==> config.mk <==
export PLATFORM = asap7
export DESIGN_NAME = aes_load_arbiter
export DESIGN_NICKNAME = d
export VERILOG_FILES = /design/src/rtl/aes_pkg.sv /design/src/rtl/word_shift_reg_128.sv /design/src/rtl/aes_load_arbiter.sv
export SDC_FILE = /design/constraint.sdc
export NUM_CORES = 1
export LEC_CHECK = 0
export BUFFER_PORTS_ARGS = -buffer_cell BUFx2_ASAP7_75t_R
export CAP_MARGIN = 10
export CORE_UTILIZATION = 55
export CORNER = BC
export DETAILED_ROUTE_END_ITERATION = 8
export GPL_ROUTABILITY_DRIVEN = 0
export MAX_ROUTING_LAYER = M5
export PLACE_DENSITY = 0.82
export SLEW_MARGIN = 20
export SYNTH_ARGS = -nofsm -noshare
export SYNTH_HDL_FRONTEND = slang
export SYNTH_SLANG_ARGS = --single-unit
==> constraint.sdc <==
# times in ps, capacitances in fF
create_clock -name clk -period 620 [get_ports clk]
set_clock_uncertainty 10 [all_clocks]
set_input_delay 93 -clock clk [delete_from_list [all_inputs] [get_ports clk]]
set_output_delay 93 -clock clk [all_outputs]
set_load 10 [all_outputs]
==> src/rtl/aes_pkg.sv <==
// Shared types and defaults for the AES block loader: FSM states, source
// (grant) encoding and default word/block geometry.
package aes_pkg;

  localparam int WORD_W_DEF  = 32;
  localparam int N_WORDS_DEF = 4;

  typedef enum logic [1:0] {
    IDLE = 2'd0,
    LOAD = 2'd1,
    HOLD = 2'd2
  } state_e;

  typedef enum logic {
    SRC_KEY  = 1'b0,
    SRC_DATA = 1'b1
  } src_e;

endpackage

==> src/rtl/word_shift_reg_128.sv <==
// Word-to-block shift register: each enabled cycle shifts one word in at the
// bottom, so the first word loaded ends up in the most significant slot.
module word_shift_reg_128
  import aes_pkg::*;
#(
  parameter int  WORD_W  = WORD_W_DEF,
  parameter int  N_WORDS = N_WORDS_DEF,
  localparam int BLK_W   = WORD_W * N_WORDS
) (
  input  logic              clk,
  input  logic              rst,
  input  logic              shift_en_i,
  input  logic [WORD_W-1:0] word_i,
  output logic [BLK_W-1:0]  blk_o
);

  logic [BLK_W-1:0] blk_q;
  logic [BLK_W-1:0] blk_d;

  always_comb begin
    if (shift_en_i) begin
      blk_d = {blk_q[BLK_W-WORD_W-1:0], word_i};
    end else begin
      blk_d = blk_q;
    end
  end

  always_ff @(posedge clk or posedge rst) begin
    if (rst) begin
      blk_q <= '0;
    end else begin
      blk_q <= blk_d;
    end
  end

  assign blk_o = blk_q;

endmodule

==> src/rtl/aes_load_arbiter.sv <==
// Round-robin loader: collects N_WORDS words from either the key or the data
// port into one block, never interleaving the two sources within a block.
module aes_load_arbiter
  import aes_pkg::*;
#(
  parameter int  WORD_W  = WORD_W_DEF,
  parameter int  N_WORDS = N_WORDS_DEF,
  localparam int BLK_W   = WORD_W * N_WORDS,
  localparam int CNT_W   = $clog2(N_WORDS + 1)
) (
  input  logic              clk,
  input  logic              rst,
  input  logic              key_valid,
  input  logic [WORD_W-1:0] key_word,
  output logic              key_ready,
  input  logic              data_valid,
  input  logic [WORD_W-1:0] data_word,
  output logic              data_ready,
  output logic              blk_valid,
  input  logic              blk_ready,
  output logic [BLK_W-1:0]  blk_data,
  output logic              blk_is_key,
  output logic              busy
);

  localparam logic [CNT_W-1:0] CNT_LAST = CNT_W'(N_WORDS - 1);
  localparam logic [CNT_W-1:0] CNT_FULL = CNT_W'(N_WORDS);

  state_e            state_q;
  src_e              grant_q;
  src_e              last_q;
  logic [CNT_W-1:0]  cnt_q;
  logic              blk_valid_q;
  logic              blk_is_key_q;
  logic              busy_q;

  src_e              win_s;
  src_e              src_s;
  logic              key_rdy_s;
  logic              data_rdy_s;
  logic              accept_s;
  logic [WORD_W-1:0] word_s;

  // Arbitration: a tie in IDLE goes to the port that lost the previous block.
  always_comb begin
    win_s      = SRC_KEY;
    key_rdy_s  = 1'b0;
    data_rdy_s = 1'b0;
    case (state_q)
      IDLE: begin
        if (key_valid && data_valid) begin
          win_s = (last_q == SRC_DATA) ? SRC_KEY : SRC_DATA;
        end else if (data_valid) begin
          win_s = SRC_DATA;
        end else begin
          win_s = SRC_KEY;
        end
        key_rdy_s  = key_valid && (win_s == SRC_KEY);
        data_rdy_s = data_valid && (win_s == SRC_DATA);
      end
      LOAD: begin
        key_rdy_s  = (grant_q == SRC_KEY);
        data_rdy_s = (grant_q == SRC_DATA);
      end
      HOLD: begin
        key_rdy_s  = 1'b0;
        data_rdy_s = 1'b0;
      end
      default: begin
        key_rdy_s  = 1'b0;
        data_rdy_s = 1'b0;
      end
    endcase
    src_s    = (state_q == IDLE) ? win_s : grant_q;
    accept_s = (key_rdy_s && key_valid) || (data_rdy_s && data_valid);
    word_s   = (src_s == SRC_KEY) ? key_word : data_word;
  end

  always_ff @(posedge clk or posedge rst) begin
    if (rst) begin
      state_q      <= IDLE;
      grant_q      <= SRC_KEY;
      last_q       <= SRC_DATA;
      cnt_q        <= '0;
      blk_valid_q  <= 1'b0;
      blk_is_key_q <= 1'b0;
      busy_q       <= 1'b0;
    end else begin
      case (state_q)
        IDLE: begin
          if (accept_s) begin
            grant_q <= src_s;
            cnt_q   <= CNT_W'(1);
            busy_q  <= 1'b1;
            state_q <= LOAD;
          end
        end
        LOAD: begin
          if (accept_s) begin
            if (cnt_q == CNT_LAST) begin
              cnt_q        <= CNT_FULL;
              blk_valid_q  <= 1'b1;
              blk_is_key_q <= (grant_q == SRC_KEY);
              state_q      <= HOLD;
            end else begin
              cnt_q <= cnt_q + CNT_W'(1);
            end
          end
        end
        HOLD: begin
          if (blk_valid_q && blk_ready) begin
            cnt_q       <= '0;
            blk_valid_q <= 1'b0;
            busy_q      <= 1'b0;
            last_q      <= grant_q;
            state_q     <= IDLE;
          end
        end
        default: begin
          cnt_q       <= '0;
          blk_valid_q <= 1'b0;
          busy_q      <= 1'b0;
          state_q     <= IDLE;
        end
      endcase
    end
  end

  word_shift_reg_128 #(
    .WORD_W  (WORD_W),
    .N_WORDS (N_WORDS)
  ) u_blk_reg (
    .clk        (clk),
    .rst        (rst),
    .shift_en_i (accept_s),
    .word_i     (word_s),
    .blk_o      (blk_data)
  );

  // Readies are combinational, so they must be masked while reset is held.
  assign key_ready  = key_rdy_s && !rst;
  assign data_ready = data_rdy_s && !rst;
  assign blk_valid  = blk_valid_q;
  assign blk_is_key = blk_is_key_q;
  assign busy       = busy_q;

endmodule

==> results of run 1 <==
==> critical path, stage by stage, from the launching register on <==
cell	delay (ps)
DFFASRHQNx1	119
OAI21x1	34
AOI221x1	79
BUFx6f	53
NAND2x1	22
OA21x2	18
==> sequential cells by signal, summed over array words and instances, names as in the netlist <==
signal           cells
cnt_q                3
last_q               1
grant_q              1
state_q              2
busy                 1
u_blk_reg.blk_o    128
blk_valid            1
blk_is_key           1
==> synthesized netlist by cell type, types with 4 or more instances <==
cell type,instances
AND2x2,33
AND3x1,68
AO21x1,39
AO22x1,32
BUFx2,48
BUFx3,10
DFFASRHQNx1,138
INVx1,142
NAND2x1,132
OA211x2,4
OA21x2,102
OA31x2,32
==> path summary, 6_finish.rpt <==
| path | start | end | slack [ps] | cells past startpoint |
|---|---|---|---|---|
| worst min register to register | u_blk_reg.blk_o[59] | u_blk_reg.blk_o[91] | 33 | 2 |
| max in group asynchronous | rst | u_blk_reg.blk_o[11] | 464 | 3 |
| worst min-delay path | rst | u_blk_reg.blk_o[4] | 30 | 2 |
| worst max register to register | grant_q | u_blk_reg.blk_o[115] | 230 | 5 |
| min in group clk | u_blk_reg.blk_o[59] | u_blk_reg.blk_o[91] | 33 | 2 |
| worst max-delay path | grant_q | u_blk_reg.blk_o[115] | 230 | 5 |
==> where the power goes <==
group	switching (mW)	internal (mW)	total, mW
registers	0.145	0.598	0.743
logic	1.02	0.584	1.60
clock network	0.163	0.179	0.341
==> cells by family (layout without fill, tap and decap cells) <==
group	Yosys count	after routing
AOI/OAI and AO/OA	215	215
buffers and inverters	200	384
DFF	138	138
other	1	138
and+or+nand+nor	243	243
==> cell type report <==
cell class,instances,area (um^2),area share
tie,138,6.04,0.0440
timing repair buffer,210,15.6,0.113
sequential,138,52.3,0.381
tap,104,3.03,0.0221
multi-input combinational,458,47.7,0.348
inverter,142,6.24,0.0455
clock inverter,14,2.78,0.0203
clock buffer,18,3.54,0.0258
==> per-layer routing <==
metal / vias up / wire length (um) / part of all wire / global-route usage
M1: 3048 / - / - / -
M2: 4200 / 842 / 0.37 / 0.242
M3: 494 / 1110 / 0.49 / 0.214
M4: 141 / 203 / 0.090 / 0.0287
M5: 0 / 103 / 0.046 / 0.0318
M6: 0 / 0 / 0 / -
M7: - / 0 / 0 / -
==> metrics, run 1 <==
Final setup viols 0; FF+latch count, synth 138; CTS tree done; post-synthesis xor/xnor area fraction 0; total number of vias 7883; first-pass GRT wire length 3590 um; # IOs 202; adder-cell area share of the yosys netlist 0; Die Height 16.2 um; number of library cell types mapped by synthesis 22; Clk Latency, worst-skew pair 64 ps; Post-DP HPWL 1660 um; Port Buffers 201; dpl ws 251 ps; routed wire length 2260 um; Vias/cell 6.45; Die Span X 16.2 um; # rows 52; setup bufs post-CTS 0; largest family of logic cells by synthesized area compound AO/OA/AOI/OAI gates; Overall Global Routing Usage 0.137; Data required, critical path 658 ps; Worst setup SP type flop; largest net degree at the start of global routing 123; CP Max Fanout 72; RSZ-0062 raised after global routing no; H-tree depth 4; core area 199 um^2; initial core utilization 0.557; Hold Path Class primary input to asynchronous set/reset pin; CTS Buffer Depth 2; post-placement cell area 131 um^2; area share of and/or/nand/nor cells after synthesis 0.193; final antenna-violating net count 0; worst setup path category flop to flop; placed cell count 1190; Syn Area/Cell 0.139 um^2; # diodes 0; fin crit share 0.629; vias in the first global route 7250; DRC 0; Reg clk slew, reported paths 15 ps; synth top area cells DFFASRHQNx1 47%, NAND2x1 10%, OA21x2 9.4%; leakage power 66.5 nW; Pwr Density 19600 nW/um^2; share of cells above drive strength 1 0.371; DR WL/cell 1.85 um; Tmin final 390 ps; complex-gate fraction of the synthesized area 0.238; Fin. Hold Viols 0; Design Area, Final 137 um^2; status complete, no violations; gr ovfl total 0; total power 2.69 mW; Root Buffer BUFx4; Netlist Area Pre-Place 111 um^2; nets@finish 1174; cell taking the most area after synthesis DFFASRHQNx1; DRT Pass-1 Iters 3; CTS buffer count 17; most common cell after layout, fill and taps aside BUFx2; fill cell count 1070; DRT iter0 DRCs 186; Worst EP arrival 428 ps; FMAX 2560 MHz; dominant synthesized flop cell DFFASRHQNx1; area grow syn2layout 24.0%; crit end category flop; hold_buf cts 0; clock sinks 138; commonest cells after routing, fill and taps aside 201 x BUFx2, 141 x INVx1, 138 x DFFASRHQNx1, 138 x TIEHIx1, 132 x NAND2x1; post-synth top area share 0.473; Worst Tran Pin Value 209 ps; Async SR Flop Fraction 1.00; worst hold slack 30.4 ps; post-CTS sizing 0; max-slew violations 0; Worst VDD drop 0.00497 V; relative slew slack 0.347; post-synthesis sequential area ratio 0.473; setup TNS 0 ps; YS warnings 1; die footprint 262 um^2; fin cells 1222; Post-Synthesis Cells 797; Final Worst Setup Slack 230 ps; fin util 0.691; Max-Cap Viols 0
No activity file was read; power rests on OpenSTA's default activity.
==> run 2, diff against run 1 <==
==> constraint.sdc (replaced) <==
# times in ps, capacitances in fF
create_clock -name clk -period 390 [get_ports clk]
set_clock_uncertainty 10 [all_clocks]
set_input_delay 58.5 -clock clk [delete_from_list [all_inputs] [get_ports clk]]
set_output_delay 58.5 -clock clk [all_outputs]
set_load 10 [all_outputs]
==> metrics, run 2 (synthesized netlist as in run 1, its figures left out) <==
top cell family by delay on the critical path buffers and inverters (was compound AO/OA/AOI/OAI gates); most common cell after layout, fill and taps aside BUFx2 (unchanged); Fin. Hold Viols 0 (unchanged); Multi-input gate area 47.7 um^2 (unchanged); ordered cell list for the critical path BUFx6f -> INVx1 -> AO21x1 -> AND3x1 -> BUFx2 (was OAI21x1 -> AOI221x1 -> BUFx6f -> NAND2x1 -> OA21x2); largest net degree at the start of global routing 131 (was 123); Worst EP arrival 260 ps (was 428 ps); register area 52.3 um^2 (unchanged); relative slew slack 0.0661 (was 0.347); Worst VDD drop 0.00817 V (was 0.00497 V); post-CTS sizing 0 (unchanged); Worst setup SP type flop (unchanged); Critical Path Max Stage Delay 76 ps (was 119 ps); area grow syn2layout 23.5% (was 24.0%); die footprint 262 um^2 (unchanged); crit end category output pin (was flop); Buf/Inv on CP 3 (was 1); setup TNS 0 ps (unchanged); Reg clk slew, reported paths 14 ps (was 15 ps); # rows 52 (unchanged); vias in the first global route 7351 (was 7250); # IOs 202 (unchanged); Post-DP HPWL 1670 um (was 1660 um); RSZ-0062 raised after global routing no (unchanged); DRT Pass-1 Iters 4 (was 3); Die Span X 16.2 um (unchanged); Pwr Density 31000 nW/um^2 (was 19600 nW/um^2); initial core utilization 0.557 (unchanged); DR WL/cell 1.89 um (was 1.85 um); CP max-delay cell DFFASRHQNx1 (unchanged); final antenna-violating net count 0 (unchanged); H-tree depth 4 (unchanged); Final setup viols 0 (unchanged); routed wire length 2310 um (was 2260 um); DRC 0 (unchanged); max-slew violations 0 (unchanged); CP Max Fanout 32 (was 72); share of cells above drive strength 1 0.373 (was 0.371); leakage power 66.7 nW (was 66.5 nW); gr ovfl total 0 (unchanged); # diodes 0 (unchanged); Max-Cap Viols 0 (unchanged); DRT iter0 DRCs 285 (was 186); Clk Latency, worst-skew pair 63 ps (was 64 ps); Hold Path Class primary input to asynchronous set/reset pin (unchanged); GRT busiest layer M2 (unchanged); Port Buffers 201 (unchanged); Die Height 16.2 um (unchanged); CTS buffer count 17 (unchanged); Overall Global Routing Usage 0.140 (was 0.137); nets@finish 1177 (was 1174); FMAX 3040 MHz; worst setup path category flop to output pin (was flop to flop); clock sinks 138 (unchanged); M4 usage 0.0294 (was 0.0287); first-pass GRT wire length 3650 um (was 3590 um); M3 Resource Use GR 0.217 (was 0.214); Final Worst Setup Slack 61.6 ps (was 230 ps); Root Buffer BUFx4 (unchanged); M2 Use GR 0.249 (was 0.242); CTS Buffer Depth 2 (unchanged); max FFs per register 128 (unchanged); commonest cells after routing, fill and taps aside 203 x BUFx2, 141 x INVx1, 138 x DFFASRHQNx1, 138 x TIEHIx1, 132 x NAND2x1 (was 201 x BUFx2, 141 x INVx1, 138 x DFFASRHQNx1, 138 x TIEHIx1, 132 x NAND2x1); CTS tree done (unchanged); total number of vias 7970 (was 7883); fin crit share 0.842; Tmin final 328 ps; Vias/cell 6.51 (was 6.45); status complete, no violations (unchanged); fill cell count 1060 (was 1070); Data required, critical path 322 ps (was 658 ps); dpl ws 122 ps (was 251 ps); core area 199 um^2 (unchanged); Worst Tran Pin Value 299 ps (was 209 ps)
[run 2: changes by cell type in the layout (fill, tap and decap cells not counted), sizes merged]
cell	delta
CKINVDC	-4
INV	+4
BUF	+3
[run 2: where the power goes]
part	switching (mW)	total, mW	internal, mW
Sequential	0.216	1.17	0.952
Clock	0.245	0.515	0.271
Combinational	1.64	2.56	0.919
Total	2.10	4.24	2.14
[run 2: what timing repair did]
action                                  CTS  global route
endpoints found under the setup margin    0             0
endpoints found under the hold margin     8             0
setup buffers                             0             0
hold buffers                              1             0
[run 2: final cells by class]
type                    instances  area share
clock buffers                  18      0.0252
repair buffers                213       0.118
well taps                     104      0.0222
tie cells                     138      0.0442
inverters                     142      0.0457
multi-input cells             458       0.349
clock inverters                14      0.0131
flip-flops and latches        138       0.383
[run 2: path summary, 6_finish.rpt]
check                                    startpoint                    to  slack, ps  depth (start not counted)
worst min register to register  u_blk_reg.blk_o[71]  u_blk_reg.blk_o[103]         35                          2
worst min-delay path                            rst            state_q[1]          5                          3
min in group clk                        key_word[0]    u_blk_reg.blk_o[0]         10                          3
worst max-delay path                     state_q[0]             key_ready         62                          5
worst max register to register              grant_q   u_blk_reg.blk_o[54]        103                          6
max in group asynchronous                       rst   u_blk_reg.blk_o[71]        232                          4
[run 2: metrics by stage]
step	utilization	power, mW	hold slack, ps	instances	cell area (um^2)
floorplan	-	3.34	36.9	934	117
global placement	0.661	3.71	37.0	1192	131
detailed placement	0.661	3.74	37.6	1192	131
CTS	0.688	4.25	2.12	1225	137
global route	0.688	4.36	2.95	1225	137
finish	0.688	4.24	4.95	1225	137
[run 2: worst register-to-register path: stages, from the launching register on]
cell and delay [ps]:
DFFASRHQNx1 76, OAI21x1 26, AOI221x1 20, BUFx6f 26
BUFx6f 59, NAND2x1 36, OA21x2 18
[run 2: layer usage]
| layer | up-vias | routed length, um | share of wire |
|---|---|---|---|
| M1 | 3054 | - | - |
| M2 | 4243 | 860 | 0.37 |
| M3 | 530 | 1140 | 0.49 |
| M4 | 143 | 202 | 0.087 |
| M5 | 0 | 110 | 0.048 |
| M6 | 0 | 0 | 0 |
| M7 | - | 0 | 0 |
==> run 3, diff against run 2 <==
==> constraint.sdc (replaced) <==
# times in ps, capacitances in fF
create_clock -name clk -period 310 [get_ports clk]
set_clock_uncertainty 10 [all_clocks]
set_input_delay 46.5 -clock clk [delete_from_list [all_inputs] [get_ports clk]]
set_output_delay 46.5 -clock clk [all_outputs]
set_load 10 [all_outputs]
==> metrics, run 3 (synthesized netlist as in run 1, its figures left out) <==
RSZ-0062 raised after global routing no (unchanged); CP max-delay cell DFFASRHQNx1 (unchanged); M2 Use GR 0.241 (was 0.249); fin util 0.714 (was 0.688); H-tree depth 4 (unchanged); Worst setup SP type flop (unchanged); worst setup path category flop to output pin (unchanged); # IOs 202 (unchanged); Root Buffer BUFx4 (unchanged); Max-Cap Viols 0 (unchanged); total power 5.43 mW (was 4.24 mW); clock sinks 138 (unchanged); most common cell after layout, fill and taps aside BUFx2 (unchanged); Port Buffers 201 (unchanged); Hold Crit Start key_word[18]; vias in the first global route 7517 (was 7351); M4 usage 0.0247 (was 0.0294); setup TNS 0 ps (unchanged); CP Max Fanout 43 (was 32); DR WL/cell 1.83 um (was 1.89 um); ordered cell list for the critical path BUFx4f -> INVx1 -> AO21x1 -> AND3x1 -> BUFx2 (was BUFx6f -> INVx1 -> AO21x1 -> AND3x1 -> BUFx2); share of cells above drive strength 1 0.397 (was 0.373); largest net degree at the start of global routing 134 (was 131); Worst VDD drop 0.0113 V (was 0.00817 V); r2r startpoint grant_q (unchanged); setup bufs post-CTS 0 (unchanged); Hold Path Class primary input to flop (was primary input to asynchronous set/reset pin); FF-to-FF path depth 5 (was 6); DRC 0 (unchanged); Overall Global Routing Usage 0.139 (was 0.140); max-slew violations 0 (unchanged); status complete, no violations (unchanged); CTS buffer count 17 (unchanged); Fin. Hold Viols 0 (unchanged); GRT busiest layer M2 (unchanged); leakage power 70.1 nW (was 66.7 nW); reg2reg setup slack 60 ps (was 103 ps); first-pass GRT wire length 3650 um (about the same); Post-DP HPWL 1680 um (was 1670 um); # rows 52 (unchanged); final antenna-violating net count 0 (unchanged); total number of vias 8158 (was 7970); # diodes 0 (unchanged); CTS tree done (unchanged); Data required, critical path 254 ps (was 322 ps); Clk Latency, worst-skew pair 63 ps (about the same); core area 199 um^2 (unchanged); worst r2r dst u_blk_reg.blk_o[121] (was u_blk_reg.blk_o[54]); Reg clk slew, reported paths 13 ps (was 14 ps); Tmin final 301 ps; fin crit share 0.971; Worst EP arrival 244 ps (was 260 ps); gr ovfl total 0 (unchanged); die footprint 262 um^2 (unchanged); commonest cells after routing, fill and taps aside 236 x BUFx2, 141 x INVx1, 138 x DFFASRHQNx1, 138 x TIEHIx1, 132 x NAND2x1 (was 203 x BUFx2, 141 x INVx1, 138 x DFFASRHQNx1, 138 x TIEHIx1, 132 x NAND2x1); max FFs per register 128 (unchanged); Min-Delay Endpoint u_blk_reg.blk_o[18]; FMAX 3320 MHz; DRT Pass-1 Iters 4 (unchanged); M3 Resource Use GR 0.220 (was 0.217); Pwr Density 38300 nW/um^2 (was 31000 nW/um^2); nets@finish 1221 (was 1177); relative slew slack 0.590 (was 0.0661); CTS Buffer Depth 2 (unchanged); Die Height 16.2 um (unchanged); Critical Path Max Stage Delay 51 ps (was 76 ps); initial core utilization 0.557 (unchanged); Final setup viols 0 (unchanged); worst hold stages 3; DRT iter0 DRCs 152 (was 285); crit end category output pin (unchanged); Vias/cell 6.43 (was 6.51); routed wire length 2320 um (was 2310 um); area grow syn2layout 28.3% (was 23.5%); Die Span X 16.2 um (unchanged); Worst Tran Pin Value 131 ps (was 299 ps)
==> run 3: cell types whose count changed in the layout (fill, tap and decap cells not counted), sizes merged <==
cell,delta
BUF,+44
CKINVDC,+4
INV,-4
==> run 3: how the worst max path moves through the flow <==
stage	slack, ps	to	depth (start not counted)	startpoint
after global routing	1	key_ready	5	state_q[0]
after global placement	67	u_blk_reg.blk_o[2]	4	state_q[0]
after floorplan	44	data_ready	2	rst
final	9	key_ready	5	state_q[0]
after CTS	3	key_ready	5	state_q[0]
after detailed placement	65	u_blk_reg.blk_o[0]	4	state_q[0]
==> run 3: routing by layer <==
layer / up-vias / routed length [um]
M1: 3142 / -
M2: 4290 / 828
M3: 575 / 1150
M4: 151 / 212
M5: 0 / 124
M6: 0 / 0
M7: - / 0
==> run 3: area by class of cell <==
type                       count  area [um^2]
clock inverter                14         2.74
inverter                     142         6.24
clock buffer                  18         3.60
multi-input combinational    458         47.7
timing repair buffer         257         20.2
tie                          138         6.04
sequential                   138         52.3
tap                          104         3.03
fill                         993         56.7
==> run 3: per-stage QoR <==
step / hold WS [ps] / instances / worst slack (ps) / area [um^2]
2_1_floorplan: 36.9 / 934 / 43.9 / 117
3_3_place_gp: 37.0 / 1201 / 66.8 / 133
3_5_place_dp: 37.5 / 1201 / 64.6 / 133
4_1_cts: 0.139 / 1263 / 2.74 / 141
5_1_grt: 0.357 / 1269 / 1.29 / 142
6_report: 2.01 / 1269 / 9.11 / 142
==> run 3: critical path, delay by kind of cell (launching register included) <==
| kind | cells | cell delay (ps) |
|---|---|---|
| AO/OA/AOI/OAI | 1 | 18 |
| flip-flops | 1 | 51 |
| AND/OR/NAND/NOR | 1 | 18 |
| buffers and inverters | 3 | 87 |
==> run 3: where the power goes <==
group          total, mW  switching (mW)  internal (mW)
Sequential          1.45           0.259           1.19
Clock              0.682           0.320          0.363
Combinational       3.30            2.09           1.21
==> run 3: what timing repair did <==
item                       4_1_cts  5_1_grt
setup endpoints to repair        0        1
hold endpoints to repair        31        5
hold buffers                    30        5
gates resized for setup          0        2
